### config.mk
export PLATFORM = asap7
export DESIGN_NAME = pwm_sample_feeder
export DESIGN_NICKNAME = d
export VERILOG_FILES = /design/src/rtl/pwm_dac_pkg.sv /design/src/rtl/sync_fifo.sv /design/src/rtl/pwm_sample_feeder.sv
export SDC_FILE = /design/constraint.sdc
export NUM_CORES = 1
export LEC_CHECK = 0
export BUFFER_PORTS_ARGS = -buffer_cell BUFx2_ASAP7_75t_R
export CORE_MARGIN = 1.5
export CORE_UTILIZATION = 60
export CORNER = TC
export CTS_CLUSTER_DIAMETER = 50
export DETAILED_ROUTE_END_ITERATION = 6
export GPL_ROUTABILITY_DRIVEN = 0
export PLACE_DENSITY = 0.82
export REMOVE_ABC_BUFFERS = 1
export SLEW_MARGIN = 20
export SYNTH_ARGS = -nofsm -noshare
export SYNTH_HDL_FRONTEND = slang
export SYNTH_SLANG_ARGS = --single-unit
### constraint.sdc
# times in ps, capacitances in fF
create_clock -name clk_i -period 570 [get_ports clk_i]
set_input_delay 114 -clock clk_i [delete_from_list [all_inputs] [get_ports clk_i]]
set_output_delay 114 -clock clk_i [all_outputs]
set_load 0.5 [all_outputs]
### src/rtl/pwm_dac_pkg.sv
// Shared definitions for the 4-bit PWM DAC and its upstream sample feeder.
package pwm_dac_pkg;

  localparam int DAC_WIDTH = 4;
  localparam int FRAME_LEN = 16;

  typedef logic [DAC_WIDTH-1:0] dac_code_t;

endpackage

### src/rtl/sync_fifo.sv
// Small synchronous FIFO with registered occupancy count. The head entry is
// always visible on data_o; pushes when full and pops when empty are ignored.
module sync_fifo #(
  parameter int Width = 4,
  parameter int Depth = 4
) (
  input  logic                           clk_i,
  input  logic                           rst_i,
  input  logic                           push_i,
  input  logic                           pop_i,
  input  logic [Width-1:0]               data_i,
  output logic [Width-1:0]               data_o,
  output logic                           full_o,
  output logic                           empty_o,
  output logic [$clog2(Depth+1)-1:0]     level_o
);

  localparam int PtrWidth   = $clog2(Depth);
  localparam int LevelWidth = $clog2(Depth+1);
  localparam logic [LevelWidth-1:0] FullCount = LevelWidth'(Depth);

  logic [Width-1:0]      r_mem [Depth];
  logic [PtrWidth-1:0]   r_wrPtr;
  logic [PtrWidth-1:0]   r_rdPtr;
  logic [LevelWidth-1:0] r_count;
  logic                  w_doPush;
  logic                  w_doPop;

  assign full_o   = (r_count == FullCount);
  assign empty_o  = (r_count == '0);
  assign level_o  = r_count;
  assign data_o   = r_mem[r_rdPtr];
  assign w_doPush = push_i && !full_o;
  assign w_doPop  = pop_i && !empty_o;

  // Storage needs no reset: entries are only read once the count says they are valid.
  always_ff @(posedge clk_i) begin
    if (w_doPush) begin
      r_mem[r_wrPtr] <= data_i;
    end
  end

  // Pointers wrap naturally because Depth is a power of two; the count moves only on unbalanced push/pop.
  always_ff @(posedge clk_i or posedge rst_i) begin
    if (rst_i) begin
      r_wrPtr <= '0;
      r_rdPtr <= '0;
      r_count <= '0;
    end else begin
      if (w_doPush) begin
        r_wrPtr <= r_wrPtr + PtrWidth'(1);
      end
      if (w_doPop) begin
        r_rdPtr <= r_rdPtr + PtrWidth'(1);
      end
      if (w_doPush && !w_doPop) begin
        r_count <= r_count + LevelWidth'(1);
      end else if (w_doPop && !w_doPush) begin
        r_count <= r_count - LevelWidth'(1);
      end
    end
  end

endmodule

### src/rtl/pwm_sample_feeder.sv
// Feeds duty codes to the PWM DAC. Codes are buffered in a FIFO and the DAC
// set value only changes on the edge that ends a PWM frame, so the DAC never
// sees a duty change mid-period. Empty-FIFO loads raise a sticky underrun.
module pwm_sample_feeder
  import pwm_dac_pkg::*;
#(
  parameter int DataWidth = DAC_WIDTH,
  parameter int FrameLen  = FRAME_LEN,
  parameter int FifoDepth = 4,
  parameter int HoldWidth = 8
) (
  input  logic                               clk_i,
  input  logic                               rst_i,
  input  logic                               en_i,
  input  logic [HoldWidth-1:0]               hold_i,
  input  logic [DataWidth-1:0]               data_i,
  input  logic                               valid_i,
  output logic                               ready_o,
  output logic [DataWidth-1:0]               set_o,
  output logic                               frame_o,
  output logic                               underrun_o,
  input  logic                               clear_i,
  output logic [$clog2(FifoDepth+1)-1:0]     level_o
);

  localparam int CntWidth   = $clog2(FrameLen);
  localparam int LevelWidth = $clog2(FifoDepth+1);
  localparam logic [CntWidth-1:0]  LastCnt = CntWidth'(FrameLen-1);
  localparam logic [HoldWidth:0]   HoldOne = (HoldWidth+1)'(1);

  logic [CntWidth-1:0]   r_frameCnt;
  logic [HoldWidth-1:0]  r_holdCnt;
  logic [HoldWidth-1:0]  r_holdQ;
  logic [DataWidth-1:0]  r_set;
  logic                  r_underrun;

  logic                  w_boundary;
  logic                  w_loadDue;
  logic                  w_push;
  logic                  w_pop;
  logic                  w_underrunEvt;
  logic                  w_full;
  logic                  w_empty;
  logic [DataWidth-1:0]  w_head;
  logic [LevelWidth-1:0] w_level;
  logic [HoldWidth:0]    w_holdTarget;
  logic [HoldWidth:0]    w_holdNext;

  // The hold comparison is done one bit wider so hold_cnt+1 can never wrap.
  assign w_boundary    = (r_frameCnt == LastCnt);
  assign w_holdTarget  = (r_holdQ == '0) ? HoldOne : {1'b0, r_holdQ};
  assign w_holdNext    = {1'b0, r_holdCnt} + HoldOne;
  assign w_loadDue     = (w_holdNext >= w_holdTarget);
  assign w_pop         = w_boundary && en_i && w_loadDue && !w_empty;
  assign w_underrunEvt = w_boundary && en_i && w_loadDue && w_empty;
  assign w_push        = valid_i && !w_full;

  assign ready_o    = !w_full;
  assign set_o      = r_set;
  assign frame_o    = (r_frameCnt == '0);
  assign underrun_o = r_underrun;
  assign level_o    = w_level;

  sync_fifo #(
    .Width (DataWidth),
    .Depth (FifoDepth)
  ) u_fifo (
    .clk_i   (clk_i),
    .rst_i   (rst_i),
    .push_i  (w_push),
    .pop_i   (w_pop),
    .data_i  (data_i),
    .data_o  (w_head),
    .full_o  (w_full),
    .empty_o (w_empty),
    .level_o (w_level)
  );

  // Free-running frame counter that ignores enable so it stays phase-locked to the DAC counter.
  always_ff @(posedge clk_i or posedge rst_i) begin
    if (rst_i) begin
      r_frameCnt <= '0;
    end else begin
      r_frameCnt <= r_frameCnt + CntWidth'(1);
    end
  end

  // Output code and hold bookkeeping only move on the edge that ends a frame.
  always_ff @(posedge clk_i or posedge rst_i) begin
    if (rst_i) begin
      r_set     <= '0;
      r_holdCnt <= '0;
      r_holdQ   <= HoldWidth'(1);
    end else if (w_boundary) begin
      if (!en_i) begin
        r_set     <= '0;
        r_holdCnt <= '0;
        r_holdQ   <= HoldWidth'(1);
      end else if (w_loadDue) begin
        if (!w_empty) begin
          r_set     <= w_head;
          r_holdQ   <= hold_i;
          r_holdCnt <= '0;
        end
      end else begin
        r_holdCnt <= r_holdCnt + HoldWidth'(1);
      end
    end
  end

  // Sticky underrun flag; a fresh underrun beats a simultaneous clear.
  always_ff @(posedge clk_i or posedge rst_i) begin
    if (rst_i) begin
      r_underrun <= 1'b0;
    end else if (w_underrunEvt) begin
      r_underrun <= 1'b1;
    end else if (clear_i) begin
      r_underrun <= 1'b0;
    end
  end

endmodule

### asap7_excerpts/config.mk
# From asap7/config.mk (excerpt)
# The design's config.mk overrides what is set with ?=.
export DONT_USE_CELLS          = *x1p*_ASAP7* *xp*_ASAP7*
export DONT_USE_CELLS          += SDF* ICG*
export IO_PLACER_H             ?= M4
export IO_PLACER_V             ?= M5
export PLACE_DENSITY ?= 0.60
export MIN_ROUTING_LAYER       ?= M2
export MIN_CLK_ROUTING_LAYER   ?= M4
export MAX_ROUTING_LAYER       ?= M7
### asap7_excerpts/tech.lef
# From asap7/lef/asap7_tech_1x_201209.lef (excerpt)
LAYER M1
  TYPE ROUTING ;
  DIRECTION VERTICAL ;
  PITCH 0.036 ;
  WIDTH 0.018 ;
END M1
LAYER M2
  TYPE ROUTING ;
  DIRECTION HORIZONTAL ;
  WIDTH 0.018 ;
  PITCH 0.045 0.036 ;
END M2
LAYER M3
  TYPE ROUTING ;
  DIRECTION VERTICAL ;
  PITCH 0.036 ;
  WIDTH 0.018 ;
END M3
LAYER M4
  TYPE ROUTING ;
  DIRECTION HORIZONTAL ;
  PITCH 0.048 ;
  WIDTH 0.024 ;
END M4
LAYER M5
  TYPE ROUTING ;
  DIRECTION VERTICAL ;
  PITCH 0.048 ;
  WIDTH 0.024 ;
END M5
LAYER M6
  TYPE ROUTING ;
  DIRECTION HORIZONTAL ;
  PITCH 0.064 ;
  WIDTH 0.032 ;
END M6
LAYER M7
  TYPE ROUTING ;
  DIRECTION VERTICAL ;
  PITCH 0.064 ;
  WIDTH 0.032 ;
  TYPE ROUTING ;
  DIRECTION VERTICAL ;
END M7
# From asap7/lef/asap7sc7p5t_28_R_1x_220121a.lef (excerpt)
SITE asap7sc7p5t
  CLASS CORE ;
  SIZE 0.054 BY 0.270 ;
END asap7sc7p5t
### asap7_excerpts/setRC.tcl
# From asap7/setRC.tcl (excerpt)
# Resistance in kohm and capacitance in fF, per um of wire. Final timing uses extracted values instead.
set_layer_rc -layer M2 -resistance 4.62311E-02 -capacitance 1.84542E-01
set_layer_rc -layer M3 -resistance 3.63251E-02 -capacitance 1.53955E-01
set_layer_rc -layer M4 -resistance 2.03083E-02 -capacitance 1.89434E-01
set_layer_rc -layer M5 -resistance 1.93005E-02 -capacitance 1.71593E-01
set_layer_rc -layer M6 -resistance 1.18619E-02 -capacitance 1.76146E-01
set_layer_rc -layer M7 -resistance 1.25311E-02 -capacitance 1.47030E-01
set_wire_rc -signal -resistance 3.23151E-02 -capacitance 1.73323E-01
set_wire_rc -clock -resistance 5.13971E-02 -capacitance 1.44549E-01
### asap7_excerpts/cells.lib
/* Excerpt of the cell library that the flow read, with its values unchanged. Cells: for some kinds
   of gate, the type with the most instances after synthesis of run 1. Some cells of the worst setup
   path after layout of run 1 are included. Some of that path's arcs have their delay table, in
   full. Where several tables fit an arc's edges, the slowest sets its delay; tables that set no
   delay on this path are left out. Units and nominal conditions, the same in each file, are given
   once. Everything else is left out. */
/* asap7/lib/NLDM/asap7sc7p5t_AO_RVT_TT_nldm_211120.lib.gz */
library (asap7sc7p5t_AO_RVT_TT_nldm_211120) {
  delay_model : table_lookup;
  capacitive_load_unit (1,ff);
  leakage_power_unit : "1pW";
  time_unit : "1ps";
  voltage_unit : "1V";
  input_threshold_pct_fall : 50;
  input_threshold_pct_rise : 50;
  nom_temperature : 25;
  nom_voltage : 0.7;
  output_threshold_pct_fall : 50;
  output_threshold_pct_rise : 50;
  slew_lower_threshold_pct_fall : 10;
  slew_lower_threshold_pct_rise : 10;
  slew_upper_threshold_pct_fall : 90;
  slew_upper_threshold_pct_rise : 90;
  operating_conditions (PVT_0P7V_25C) {
    process : 1;
    temperature : 25;
    voltage : 0.7;
  }
  cell (AO21x1_ASAP7_75t_R) {
    area : 0.08748;
    leakage_power () {
      value : 121.333;
    }
    pin (Y) {
      direction : output;
      function : "(A1 * A2) + (B)";
    }
    pin (A1) {
      direction : input;
      capacitance : 0.556025;
    }
    pin (A2) {
      direction : input;
      capacitance : 0.57002;
    }
    pin (B) {
      direction : input;
      capacitance : 0.570737;
    }
  }
}
/* asap7/lib/NLDM/asap7sc7p5t_INVBUF_RVT_TT_nldm_220122.lib.gz */
library (asap7sc7p5t_INVBUF_RVT_TT_nldm_211120) {
  cell (INVx1_ASAP7_75t_R) {
    area : 0.04374;
    leakage_power () {
      value : 51.1588;
    }
    pin (Y) {
      direction : output;
      function : "!A";
    }
    pin (A) {
      direction : input;
      capacitance : 0.619928;
    }
  }
}
/* asap7/lib/NLDM/asap7sc7p5t_SEQ_RVT_TT_nldm_220123.lib */
library (asap7sc7p5t_SEQ_RVT_TT_nldm_220123) {
  cell (DFFASRHQNx1_ASAP7_75t_R) {
    area : 0.37908;
    leakage_power () {
      value : 288.555;
    }
    pin (QN) {
      direction : output;
      function : "IQN";
    }
    pin (CLK) {
      direction : input;
      capacitance : 0.462899;
    }
    pin (D) {
      direction : input;
      capacitance : 0.561679;
    }
    pin (RESETN) {
      direction : input;
      capacitance : 0.73979;
    }
    pin (SETN) {
      direction : input;
      capacitance : 1.07945;
    }
    ff (IQN,IQNN) {
      clear : "!SETN";
      clocked_on : "CLK";
      next_state : "!D";
      preset : "!RESETN";
    }
  }
}
/* asap7/lib/NLDM/asap7sc7p5t_SIMPLE_RVT_TT_nldm_211120.lib.gz */
library (asap7sc7p5t_SIMPLE_RVT_TT_nldm_211120) {
  lu_table_template (delay_template_7x7_x1) {
    variable_1 : input_net_transition;
    variable_2 : total_output_net_capacitance;
  }
  cell (FAx1_ASAP7_75t_R) {
    area : 0.20412;
    pin (CON) {
      direction : output;
      function : "(!A * !B) + (!A * !CI) + (!B * !CI)";
    }
    pin (SN) {
      direction : output;
      function : "(A * B * !CI) + (A * !B * CI) + (!A * B * CI) + (!A * !B * !CI)";
      timing () {
        related_pin : "CI";
        timing_sense : positive_unate;
        timing_type : combinational;
        when : "(A * !B)";
        cell_rise (delay_template_7x7_x1) {
          index_1 ("5, 10, 20, 40, 80, 160, 320");
          index_2 ("0.72, 1.44, 2.88, 5.76, 11.52, 23.04, 46.08");
          values ( \
            "34.3885, 47.2193, 72.7181, 123.609, 225.25, 428.707, 835.12", \
            "35.89, 48.6914, 74.2647, 125.187, 226.877, 430.037, 836.721", \
            "38.7299, 51.8091, 77.2825, 128.524, 230.091, 433.257, 839.835", \
            "44.0567, 57.8318, 83.7153, 134.337, 236.245, 439.271, 845.92", \
            "52.5308, 67.8266, 96.0809, 147.543, 248.952, 453.355, 860.197", \
            "63.9024, 82.0724, 114.234, 171.471, 275.354, 477.231, 886.614", \
            "78.4557, 100.234, 139.526, 206.513, 322.354, 530.306, 940.816" \
          );
        }
      }
    }
    pin (A) {
      direction : input;
      capacitance : 1.82696;
    }
    pin (B) {
      direction : input;
      capacitance : 1.99671;
    }
    pin (CI) {
      direction : input;
      capacitance : 1.49446;
    }
  }
  cell (OR5x1_ASAP7_75t_R) {
    area : 0.11664;
    pin (Y) {
      direction : output;
      function : "(A) + (B) + (C) + (D) + (E)";
      timing () {
        related_pin : "C";
        timing_sense : positive_unate;
        timing_type : combinational;
        cell_fall (delay_template_7x7_x1) {
          index_1 ("5, 10, 20, 40, 80, 160, 320");
          index_2 ("0.72, 1.44, 2.88, 5.76, 11.52, 23.04, 46.08");
          values ( \
            "43.0348, 47.5751, 54.8242, 66.6973, 87.219, 125.387, 200.241", \
            "44.1317, 48.6544, 55.9246, 67.7961, 88.3239, 126.508, 201.35", \
            "46.1618, 50.6988, 57.9767, 69.8347, 90.3825, 128.526, 203.373", \
            "50.0224, 54.5835, 61.8386, 73.7033, 94.2386, 132.428, 207.255", \
            "56.4011, 61.1034, 68.5777, 80.5696, 101.269, 139.418, 214.275", \
            "65.8652, 70.776, 78.4537, 90.8087, 111.851, 150.493, 225.353", \
            "80.3674, 85.7189, 93.9004, 106.673, 128.13, 166.921, 242.318" \
          );
        }
      }
    }
    pin (A) {
      direction : input;
      capacitance : 0.516661;
    }
    pin (B) {
      direction : input;
      capacitance : 0.469667;
    }
    pin (C) {
      direction : input;
      capacitance : 0.468006;
    }
    pin (D) {
      direction : input;
      capacitance : 0.468636;
    }
    pin (E) {
      direction : input;
      capacitance : 0.505944;
    }
  }
}
---- Word level (Yosys, flattened, before mapping) ----
Memory sizes are Yosys's and may differ from the RTL's.
Cells that the tools add are included.
word-level totals
  word-level logic and storage cells ...... 58
  bits in writable memories ............... 16
  memories kept ........................... 1
  output and inout bits ................... 10
  register bits ........................... 32
  input bits .............................. 17
operators by class
  equal/unequal tests ..................... 5
  muxes and demuxes ....................... 16
  $add $sub $neg .......................... 7
  order comparisons ....................... 1
  reductions and logical operators ........ 20
memories
  memory        words  bits a word  rd ports  clocked after memory_dff  wr ports  line             source
  u_fifo.r_mem  4      4            1         0                         1         sync_fifo.sv:22  logic [Width-1:0] r_mem [Depth];
operators with widths
  operator             number
  $mux 8               7
  $mux 4               3
  $add 8x1->9 const B  1
  $ge 9x8->1           1
  $logic_and 1x1->1    9
  $add 8x1->8 const B  1
  $logic_not 8->1      1
  $mux 3               2
  $add 2x1->2 const B  2
  $add 4x1->4 const B  1
  $eq 4x4->1 const B   1
  $logic_not 1->1      4
  $logic_not 4->1      1
  $mux 1               4
  $reduce_bool 2->1    2
  $add 3x1->3 const B  1
  $eq 3x3->1 const B   1
  $logic_not 3->1      1
  $ne 3x3->1 const B   1
  $reduce_and 3->1     1
  $sub 3x1->3 const B  1
  $ne 2x1->1 const B   1
  $ne 2x2->1 const B   1
  $reduce_and 2->1     1

---- Longest topological paths before layout ----
Gate-level depths: netlist of run 1.
  depth after elaboration ................. 9
  mapped depth ............................ 12
  depth with buffers taken out ............ 9

---- Cells and area by module ----
A second synthesis of run 1 with hierarchy kept.
second synthesis, totals
  cell total of the unflattened synthesis .. 343
  area, all modules ....................... 44.965 um^2
modules (own cells, without submodules)
  module             area an instance (um^2)  cells each  sequential area each (um^2)  instances
  pwm_sample_feeder  26.886                   199         9.477                        1
  sync_fifo          18.079                   144         7.319                        1

---- Worst setup path after synthesis of run 1 ----
No wires, ideal clock.
  path kind ............................... register to register
  from .................................... register r_holdCnt[4]
  to ...................................... register r_holdCnt[5]
  cell stages (with the launch flop) ...... 11
  data arrival time ....................... 412.1 ps
  setup time .............................. 18.6 ps
  buffers on the path ..................... 2
  period minus slack after synthesis ...... 430.7 ps
  required time ........................... 551.4 ps
  slack ................................... 139.3 ps
  cell sequence ........................... DFFASRHQNx1 -> OR5x1 -> BUFx6f -> NOR3x2 -> FAx1 -> NOR2x1 -> AOI211x1 -> OA31x2 -> BUFx12f -> AND3x1 -> OR2x2
between the ends
  cells in the longest elaborated chain, start to end .. 4
  elaborated cells between the ends (all ways) .. 7
  those cells by class .................... add/sub: 2; order compare: 1; eq/ne: 1; mux: 2; reduce/logical: 1
RTL lines
  item                                                                line                      source
  start, declared                                                     pwm_sample_feeder.sv:32   logic [HoldWidth-1:0] r_holdCnt;
  start signal, assigned                                              pwm_sample_feeder.sv:106  r_holdCnt <= r_holdCnt + HoldWidth'(1);
  $add 8x1->9                                                         pwm_sample_feeder.sv:52   assign w_holdNext = {1'b0, r_holdCnt} + HoldOne;
  $ge 9x8->1                                                          pwm_sample_feeder.sv:53   assign w_loadDue = (w_holdNext >= w_holdTarget);
  $ne 3x3->1 (no source line) / $mux 8 (equally long branches)        --
  $reduce_and 2->1 (no source line) / $mux 8 (equally long branches)  --
Parallel ways exist; a longest one is shown, timed or not.
A chain may end at the register's enable or synchronous reset.

---- Worst setup path in the final report of run 1 ----
  from .................................... register r_holdCnt[2]
  to ...................................... register u_fifo.r_count[2] (netlist: u_fifo.level_o[2])
between the ends
  cells in the longest elaborated chain, start to end .. 8
  elaborated cells between the ends (all ways) .. 10
  those cells by class .................... add/sub: 1; order compare: 1; mux: 1; reduce/logical: 7
RTL lines
  item                                                line                     source
  $add 8x1->9 *                                       pwm_sample_feeder.sv:52
  $ge 9x8->1 *                                        pwm_sample_feeder.sv:53
  $logic_and 1x1->1 * (2 in series)                   pwm_sample_feeder.sv:54  assign w_pop = w_boundary && en_i && w_loadDue && !w_empty;
  $logic_and 1x1->1 *                                 sync_fifo.sv:34          assign w_doPop = pop_i && !empty_o;
  $logic_not 1->1                                     sync_fifo.sv:56          if (w_doPush && !w_doPop) begin
  $logic_and 1x1->1                                   sync_fifo.sv:56
  $mux 3 / $reduce_bool 2->1 (equally long branches)  --
  end signal, assigned                                sync_fifo.sv:57          r_count <= r_count + LevelWidth'(1);
  end signal, assigned                                sync_fifo.sv:59          r_count <= r_count - LevelWidth'(1);
  end, declared                                       sync_fifo.sv:25          logic [LevelWidth-1:0] r_count;
Mark *: on every way between the ends. The rest lies on a longest branch, timed or not.

---- Use of the excerpt's cells after synthesis of run 1 ----
instances and area
  library cell                   number  total area (um^2)
  INVx1                          41      1.793
  DFFASRHQNx1                    32      12.131
  AO21x1                         25      2.187
  OR5x1                          2       0.233
  FAx1                           1       0.204
  types not in the excerpt (35)  185     23.372
  all cells                      286     39.920

---- Cell delays on the worst setup path of the routed design of run 1 ----
Loads are pin plus wire capacitance. Wire resistance can move a delay away from a plain table lookup.
launch
  path kind ............................... register to register
  launch clock arrival .................... 56.3 ps
arcs
  library cell  arc      edges       wire delay to the input (ps)  input transition (ps)  load capacitance (fF)  cell delay (ps)
  DFFASRHQNx1   CLK->QN  rise->fall  0.0                           44.9                   6.41                   94.7
  OR5x1         C->Y     fall->fall  0.3                           62.2                   6.67                   80.2
  NOR3x2        C->Y     fall->rise  1.0                           59.5                   6.34                   32.6
  FAx1          CI->SN   rise->rise  0.3                           49.3                   1.04                   52.1
  NOR2x1        A->Y     rise->fall  0.1                           46.3                   0.92                   20.2
  AOI211x1      A1->Y    fall->rise  0.1                           19.6                   6.89                   51.8
  NOR3x1        A->Y     rise->fall  0.9                           99.9                   10.83                  73.2
  OR5x1         E->Y     fall->fall  0.7                           97.1                   1.10                   60.3
  NAND2x1       B->Y     fall->rise  0.1                           19.8                   0.63                   12.8
at the end point
  data arrival time ....................... 538.0 ps
  required time ........................... 611.4 ps
  slack ................................... 73.4 ps

==> run metrics, run 1 <==
status=finished clean; cts hold-fix bufs=0; CP Capture Type=flop; final setup fails=0; die width=11.2 um; Cell Chain, Critical Path=OR5x1 > NOR3x2 > FAx1 > NOR2x1 > AOI211x1 > NOR3x1 > OR5x1 > NAND2x1; CP max stage cell=DFFASRHQNx1; critical path start-end classification=flop to flop; post_cts resized=0; final slew viol count=0; hold crit path type=input pin to asynchronous set/reset pin; most frequent CP cell=OR5x1; port bufs=26; delay of the slowest critical-path stage=95 ps; CTS Buffer Depth=2; total CTS buffers=5; design area=44.3 um2; syn avg cell area=0.140 um2; CTS tree=done; Post-Syn Area=39.9 um2; Crit path required time=611 ps; GRT M2 Usage=0.151; RSZ-0062 raised after global routing=no; Reg clk slew, reported paths=45 ps; Worst slew margin=0.506; Yosys warnings=1; postcts setup bufs=0; number of global-route vias before repair=2473; Power Dens Cells=10000 mW/mm2; Vias=2693; starting density of the core=0.629; Yosys cell types=40; Nets=355; Starting DRT DRC Count=66; hpwl dp=506 um; Ports=27; first-pass GRT wire length=1120 um; Tcrit/Tclk final=0.871; Crit Path Max Fanout=14; Syn-to-layout area delta=11.0%; share of cells above drive strength 1=0.296; Hold Fails Final Rpt=0; R2R setup slack=73 ps; antenna cells=0; Async SR Flop Fraction=0.667; WL final=667 um; DP Area=43.4 um2; Max Cap Violations=0; routed wl M4=69 um; DR vias/cell=6.80; # rows=29; H-tree depth=2; ys flop type=DFFASRHQNx1; Root Driver=BUFx2; antenna viol nets, final=0; setup tns final=0 ps; gr usage total=0.0675; GRT busiest layer=M2; Die Y=11.2 um; worst skew pair latency=57 ps; routed len/inst=1.68 um; Leak=32.0 nW; clock sinks=48; routed wl M3=333 um; fill count=352; die footprint=124 um2; core area=63.4 um2; post-layout min period=497 ps; Layout Skew=6.12 ps; worst slew pin tran=158 ps; post-synthesis sequential area ratio=0.421; DRC viols=0; M2 WL=251 um; CP startpoint kind=flop; fmax=2010 MHz; pin count of the biggest net entering global routing=30; GRT overflow=0; TritonRoute pass-1 iters=4; peak supply drop=2.58 mV; post-synthesis register bit count=48; M3 global-route usage=0.138; CP arrival=538 ps; Cells after Synth=286; GR Util M4=0.0231
[cell families (layout without fill, tap and decap cells)]
group,count (synthesis),in the layout,share of synthesized area
adder cells (fa/ha/maj),1,1,0.00511
other,1,32,0.00110
buffers and inverters,57,78,0.0873
AO/OA/AOI/OAI,78,78,0.219
XOR/XNOR,14,14,0.0566
flip-flops,48,48,0.421
AND/OR/NAND/NOR,87,87,0.210
[metrics by stage]
| stage | hold WS [ps] | std cells | utilization | total power, mW | setup WS, ps |
|---|---|---|---|---|---|
| floorplan | 54.7 | 301 | - | 0.356 | 106 |
| global route | 47.8 | 396 | 0.698 | 0.460 | 51.4 |
| CTS | 50.1 | 396 | 0.698 | 0.444 | 73.6 |
| global placement | 56.0 | 388 | 0.685 | 0.387 | 89.2 |
| detailed placement | 56.5 | 388 | 0.685 | 0.390 | 79.2 |
| finish | 49.9 | 396 | 0.698 | 0.444 | 73.4 |
[worst paths after layout]
kind	from	end	cells past startpoint
max	r_holdCnt[2]$_DFFE_PP0P_	u_fifo.level_o[2]$_DFFE_PP0P_	8
min	rst_i	u_fifo.r_wrPtr[1]$_DFFE_PP0P_	2
max reg2reg	r_holdCnt[2]$_DFFE_PP0P_	u_fifo.level_o[2]$_DFFE_PP0P_	8
min reg2reg	underrun_o$_DFFE_PP0P_	underrun_o$_DFFE_PP0P_	1
max in group asynchronous	rst_i	r_holdQ[0]$_DFFE_PP1P_	3
min in group clk_i	underrun_o$_DFFE_PP0P_	underrun_o$_DFFE_PP0P_	1
[routing by layer]
layer | up-vias | share of wire
M2 | 1491 | 0.38
M5 | 0 | 0.018
M7 | - | 0
M4 | 17 | 0.10
M1 | 1030 | -
M6 | 0 | 0
M3 | 155 | 0.50
[cell usage in the layout, fill, tap and decap left out, types with 3 or more instances in the layout]
cell type    count
OR3x1            9
DFFHQNx1        16
BUFx3            3
AO21x1          25
AND4x2           4
NAND2x1         18
INVx1           41
AND3x1           9
AO22x2           7
OR2x2            3
OA21x2          11
AND4x1           4
XOR2x2           3
NOR2x1          20
BUFx2           31
OA211x2         13
AOI21x1          5
TIEHIx1         32
OAI21x1          9
DFFASRHQNx1     32
AND2x2           8
XNOR2x2         10
OR4x1            3
[state kept, by name, indices dropped and copies added, names as in the netlist]
register	count
r_holdCnt	8
u_fifo.level_o	3
underrun_o	1
r_holdQ	8
u_fifo.r_wrPtr	2
u_fifo.r_rdPtr	2
set_o	4
u_fifo.r_mem	16
r_frameCnt	4
[synth_stat cells (all sizes together), types with 11 or more instances]
master,instances,area share
AO21,25,0.055
BUF,16,0.042
DFFASRHQN,32,0.30
DFFHQN,16,0.12
INV,41,0.045
NAND2,19,0.043
NOR2,20,0.044
OA21,11,0.028
OA211,13,0.038
XNOR2,11,0.045
[worst max-delay path: cells and delay by family (launching register included)]
kind	cells	cell delay (ps)
and+or+nand+nor	6	279
DFF	1	95
AOI/OAI and AO/OA	1	52
adders and majority gates	1	52
[layout make-up]
cell class | instances | area [um2] | area share
clock buffer | 7 | 0.744 | 0.0168
clock inverter | 1 | 0.117 | 0.00263
inverter | 41 | 1.79 | 0.0405
multi-input combinational | 180 | 19.6 | 0.442
sequential | 48 | 16.8 | 0.379
tap | 58 | 1.69 | 0.0382
tie | 32 | 1.40 | 0.0316
timing repair buffer | 29 | 2.16 | 0.0487
[where the power goes]
group | leakage [nW] | internal [mW] | switching, mW
Clock | 1.04 | 0.0235 | 0.0335
Sequential | 8.72 | 0.145 | 0.0438
Combinational | 22.2 | 0.101 | 0.0972
(Power assumes the default switching activity.)
==> run 2: changes to the inputs <==
Settings changed: CORE_UTILIZATION 60 to 50, PLACE_DENSITY 0.82 to 0.71.
==> run metrics, run 2 (same netlist as run 1, synthesis figures left out) <==
hpwl dp=499 um; RSZ-0062 raised after global routing=no; Tcrit/Tclk final=0.866; Sequential Area=16.8 um2; Crit Path Max Fanout=14; M2 WL=278 um; fill count=433; Crit path required time=610 ps; routed wl M3=311 um; Power Dens Cells=9790 mW/mm2; core area=77.0 um2; DR vias/cell=6.45; H-tree depth=2; Worst slew margin=0.531; Max Cap Violations=0; worst skew pair latency=58 ps; final setup fails=0; CP Capture Type=flop; antenna viol nets, final=0; antenna cells=0; status=finished clean; critical path start-end classification=flop to flop; Final Total Pwr=433 uW; clock sinks=48; fmax=2030 MHz; Starting DRT DRC Count=82; # rows=32; starting density of the core=0.519; TritonRoute pass-1 iters=3; DRC viols=0; DP Area=43.6 um2; post-layout min period=494 ps; die footprint=142 um2; hold crit path type=flop to flop; Nets=355; setup tns final=0 ps; CTS tree=done; Internal=260 uW; Reg2Reg Depth=8; peak supply drop=1.91 mV; most frequent cells in the layout=INVx1, DFFASRHQNx1, TIEHIx1, BUFx2, AO21x1; pin count of the biggest net entering global routing=33; GRT overflow=0; gr usage total=0.0609; first-pass GRT wire length=1130 um; max reg flops=16; Ports=27; cts hold-fix bufs=0; top layer in use=M5; Net Sw Frac=0.400; biggest regs=u_fifo.r_mem: 16 flops, r_holdCnt: 8 flops, r_holdQ: 8 flops; Vias=2592; Hold Fails Final Rpt=0; final slew viol count=0; postcts setup bufs=0; number of global-route vias before repair=2371; Layout Skew=6.92 ps; worst slew pin tran=150 ps; routed len/inst=1.65 um; CP arrival=533 ps; Logic pwr share=0.457; Root Driver=BUFx2; Reg clk slew, reported paths=46 ps; Reg with most FFs=u_fifo.r_mem; routed wl M4=52 um; commonest non-fill, non-tap cell in the layout=INVx1; design area=44.3 um2; hold slack=53.2 ps; sequential power share=0.432; post_cts resized=0; share of cells above drive strength 1=0.296; Hold Path Stages=1; Die Y=11.9 um; port bufs=26; CP startpoint kind=flop; Cells after DPL=394; total CTS buffers=5; Syn-to-layout area delta=10.9%; WL final=665 um; non-filler instance count after layout=402; Psw=173 uW; area of the multi-input gates=19.6 um2; die width=11.9 um; Leak=31.6 nW; clock network power share=0.110; CTS Buffer Depth=2
## run 2: changes by cell type in the layout (fill, tap and decap cells not counted)
| cell | change |
|---|---|
| BUFx10 | -1 |
| BUFx4f | +1 |
| BUFx8 | -1 |
| INVx3 | +1 |
| INVx5 | +1 |
| INVx6 | -1 |
## run 2: power groups by stage
stage	Sequential, mW	Combinational (mW)	Clock (mW)
finish	0.187	0.198	0.0478
global route	0.191	0.209	0.0512
CTS	0.188	0.199	0.0483
detailed placement	0.191	0.198	0
global placement	0.191	0.197	0
floorplan	0.190	0.166	0
## run 2: final timing paths
kind	from	to	slack [ps]
worst max-delay path	r_holdCnt[2]$_DFFE_PP0P_	u_fifo.level_o[2]$_DFFE_PP0P_	76
worst min-delay path	underrun_o$_DFFE_PP0P_	underrun_o$_DFFE_PP0P_	53
worst max register to register	r_holdCnt[2]$_DFFE_PP0P_	u_fifo.level_o[2]$_DFFE_PP0P_	76
worst min register to register	underrun_o$_DFFE_PP0P_	underrun_o$_DFFE_PP0P_	53
max in group asynchronous	rst_i	r_holdQ[0]$_DFFE_PP1P_	427
min in group asynchronous	rst_i	u_fifo.level_o[0]$_DFFE_PP0P_	81
## run 2: worst max-delay path, cell delays in order (launching register included)
cell and delay [ps]:
DFFASRHQNx1 95, OR5x1 79, NOR3x2 32, FAx1 52
NOR2x1 20, AOI211x1 51, NOR3x1 70, OR5x1 60
NAND2x1 13
## run 2: stage by stage
step / worst slack [ps] / utilization
CTS: 77.2 / 0.575
floorplan: 106 / -
global route: 62.5 / 0.575
detailed placement: 86.1 / 0.566
global placement: 90.8 / 0.566
finish: 76.4 / 0.575
## run 2: area by class of cell
class	count	share of cell area
clock buffer	6	0.0109
clock inverter	2	0.00395
inverter	41	0.0405
multi-input combinational	180	0.443
sequential	48	0.379
tap	64	0.0422
tie	32	0.0316
timing repair buffer	29	0.0487
## run 2: layer usage
metal | GRT usage | vias up
M7 | 0 | -
M6 | 0 | 0
M5 | 0.0177 | 0
M4 | 0.0212 | 20
M3 | 0.113 | 113
M2 | 0.147 | 1429
M1 | - | 1030
==> run 3: changes to the inputs <==
Settings changed: CELL_PAD_IN_SITES_DETAIL_PLACEMENT set to 1, CELL_PAD_IN_SITES_GLOBAL_PLACEMENT set to 1, CORE_UTILIZATION 50 to 48, PLACE_DENSITY 0.71 to unset, PLACE_DENSITY_LB_ADDON set to 0.1.
==> run metrics, run 3 (same netlist as run 1, synthesis figures left out) <==
number of global-route vias before repair=2504; Crit path required time=610 ps; hold crit path type=flop to flop; CP startpoint kind=flop; Worst slew margin=0.506; M3 global-route usage=0.128; antenna cells=0; share of cells above drive strength 1=0.296; gr usage total=0.0631; Starting DRT DRC Count=41; status=finished clean; # rows=33; CTS tree=done; Power Dens Cells=10500 mW/mm2; RSZ-0062 raised after global routing=no; Reg clk slew, reported paths=47 ps; Net Sw Frac=0.375; DR vias/cell=6.46; delay of the slowest critical-path stage=96 ps; Crit Path Max Fanout=14; clock sinks=48; die width=12.1 um; final setup fails=0; setup tns final=0 ps; TritonRoute pass-1 iters=2; Final Total Pwr=472 uW; CTS Buffer Depth=2; cts hold-fix bufs=0; H-tree depth=2; post_cts resized=0; Sequential Area=16.8 um2; die footprint=147 um2; antenna viol nets, final=0; Vias=2608; CP arrival=539 ps; first-pass GRT wire length=1230 um; max reg flops=16; Nets=355; Leak=32.9 nW; fill count=599; most frequent cells in the layout=INVx1, DFFASRHQNx1, TIEHIx1, BUFx2, AO21x1; biggest regs=u_fifo.r_mem: 16 flops, r_holdCnt: 8 flops, r_holdQ: 8 flops; clock network power share=0.176; core area=80.8 um2; total CTS buffers=5; postcts setup bufs=0; Syn-to-layout area delta=12.9%; peak supply drop=2.73 mV; sequential power share=0.399; CP max stage cell=DFFASRHQNx1; GRT overflow=0; fmax=2000 MHz; final slew viol count=0; Ports=27; CP Capture Type=flop; WL final=746 um; post-layout min period=499 ps; Die Y=12.1 um; crit-path leading delay family=simple AND/OR/NAND/NOR gates; pin count of the biggest net entering global routing=19; commonest non-fill, non-tap cell in the layout=INVx1; worst skew pair latency=58 ps; critical path start-end classification=flop to flop; DRC viols=0; GR Util M4=0.0172; routed len/inst=1.85 um; Layout Skew=6.80 ps; Internal=295 uW; Max Cap Violations=0; worst slew pin tran=158 ps; area of the multi-input gates=19.6 um2; GRT busiest layer=M2; Tcrit/Tclk final=0.875; starting density of the core=0.494; GRT M2 Usage=0.147; hpwl dp=564 um; Reg with most FFs=u_fifo.r_mem; Root Driver=BUFx2; WP buf/inv=0; Logic pwr share=0.424; Psw=177 uW; Hold Fails Final Rpt=0; most frequent CP cell=OR5x1; port bufs=26; Cell Chain, Critical Path=OR5x1 > NOR3x2 > FAx1 > NOR2x1 > AOI211x1 > NOR3x1 > OR5x1 > NAND2x1
-- run 3: cell types whose count changed in the layout (fill, tap and decap cells not counted) --
cell | previous run | this run
INVx5 | 1 | 0
BUFx8 | 0 | 1
BUFx4f | 1 | 0
BUFx24 | 0 | 2
INVx3 | 1 | 0
-- run 3: worst paths after layout --
| kind | startpoint | slack (ps) | to | cells past startpoint |
|---|---|---|---|---|
| setup / recovery | r_holdCnt[2]$_DFFE_PP0P_ | 71 | u_fifo.level_o[2]$_DFFE_PP0P_ | 8 |
| hold / removal | underrun_o$_DFFE_PP0P_ | 54 | underrun_o$_DFFE_PP0P_ | 1 |
| setup reg to reg | r_holdCnt[2]$_DFFE_PP0P_ | 71 | u_fifo.level_o[2]$_DFFE_PP0P_ | 8 |
| hold reg to reg | underrun_o$_DFFE_PP0P_ | 54 | underrun_o$_DFFE_PP0P_ | 1 |
| max in group asynchronous | rst_i | 386 | u_fifo.level_o[2]$_DFFE_PP0P_ | 3 |
| min in group asynchronous | rst_i | 87 | u_fifo.r_wrPtr[1]$_DFFE_PP0P_ | 2 |
-- run 3: worst register-to-register path, stage delays in order (launching register included) --
cell	delay [ps]
DFFASRHQNx1	96
OR5x1	80
NOR3x2	33
FAx1	53
NOR2x1	21
AOI211x1	54
NOR3x1	72
OR5x1	60
NAND2x1	13
-- run 3: power by group through the flow --
stage | clock network, mW | logic (mW) | registers, mW
floorplan | 0 | 0.166 | 0.190
global placement | 0 | 0.197 | 0.192
detailed placement | 0 | 0.200 | 0.193
CTS | 0.0845 | 0.201 | 0.189
global route | 0.0874 | 0.211 | 0.192
finish | 0.0834 | 0.200 | 0.189
-- run 3: layout make-up --
type | count | area share
Multi-Input combinational cell | 180 | 0.435
Sequential cell | 48 | 0.373
Timing Repair Buffer | 29 | 0.0479
Inverter | 41 | 0.0398
Tie cell | 32 | 0.0310
Tap cell | 66 | 0.0427
Clock buffer | 8 | 0.0314
-- run 3: stage by stage --
step	utilization	instance area, um2	worst slack [ps]	hold WS [ps]	cells
final	0.558	45.1	71.0	53.7	404
after global routing	0.558	45.1	49.1	53.7	404
after CTS	0.558	45.1	70.8	54.7	404
after detailed placement	0.540	43.7	80.7	58.0	396
after global placement	0.540	43.7	86.7	56.1	396
after floorplan	-	39.6	106	54.7	301
-- run 3: per-layer routing --
layer  part of all wire  wire length, um
M5                0.025               19
M7                    0                0
M2                 0.41              304
M3                 0.50              375
M4                0.062               46
M6                    0                0
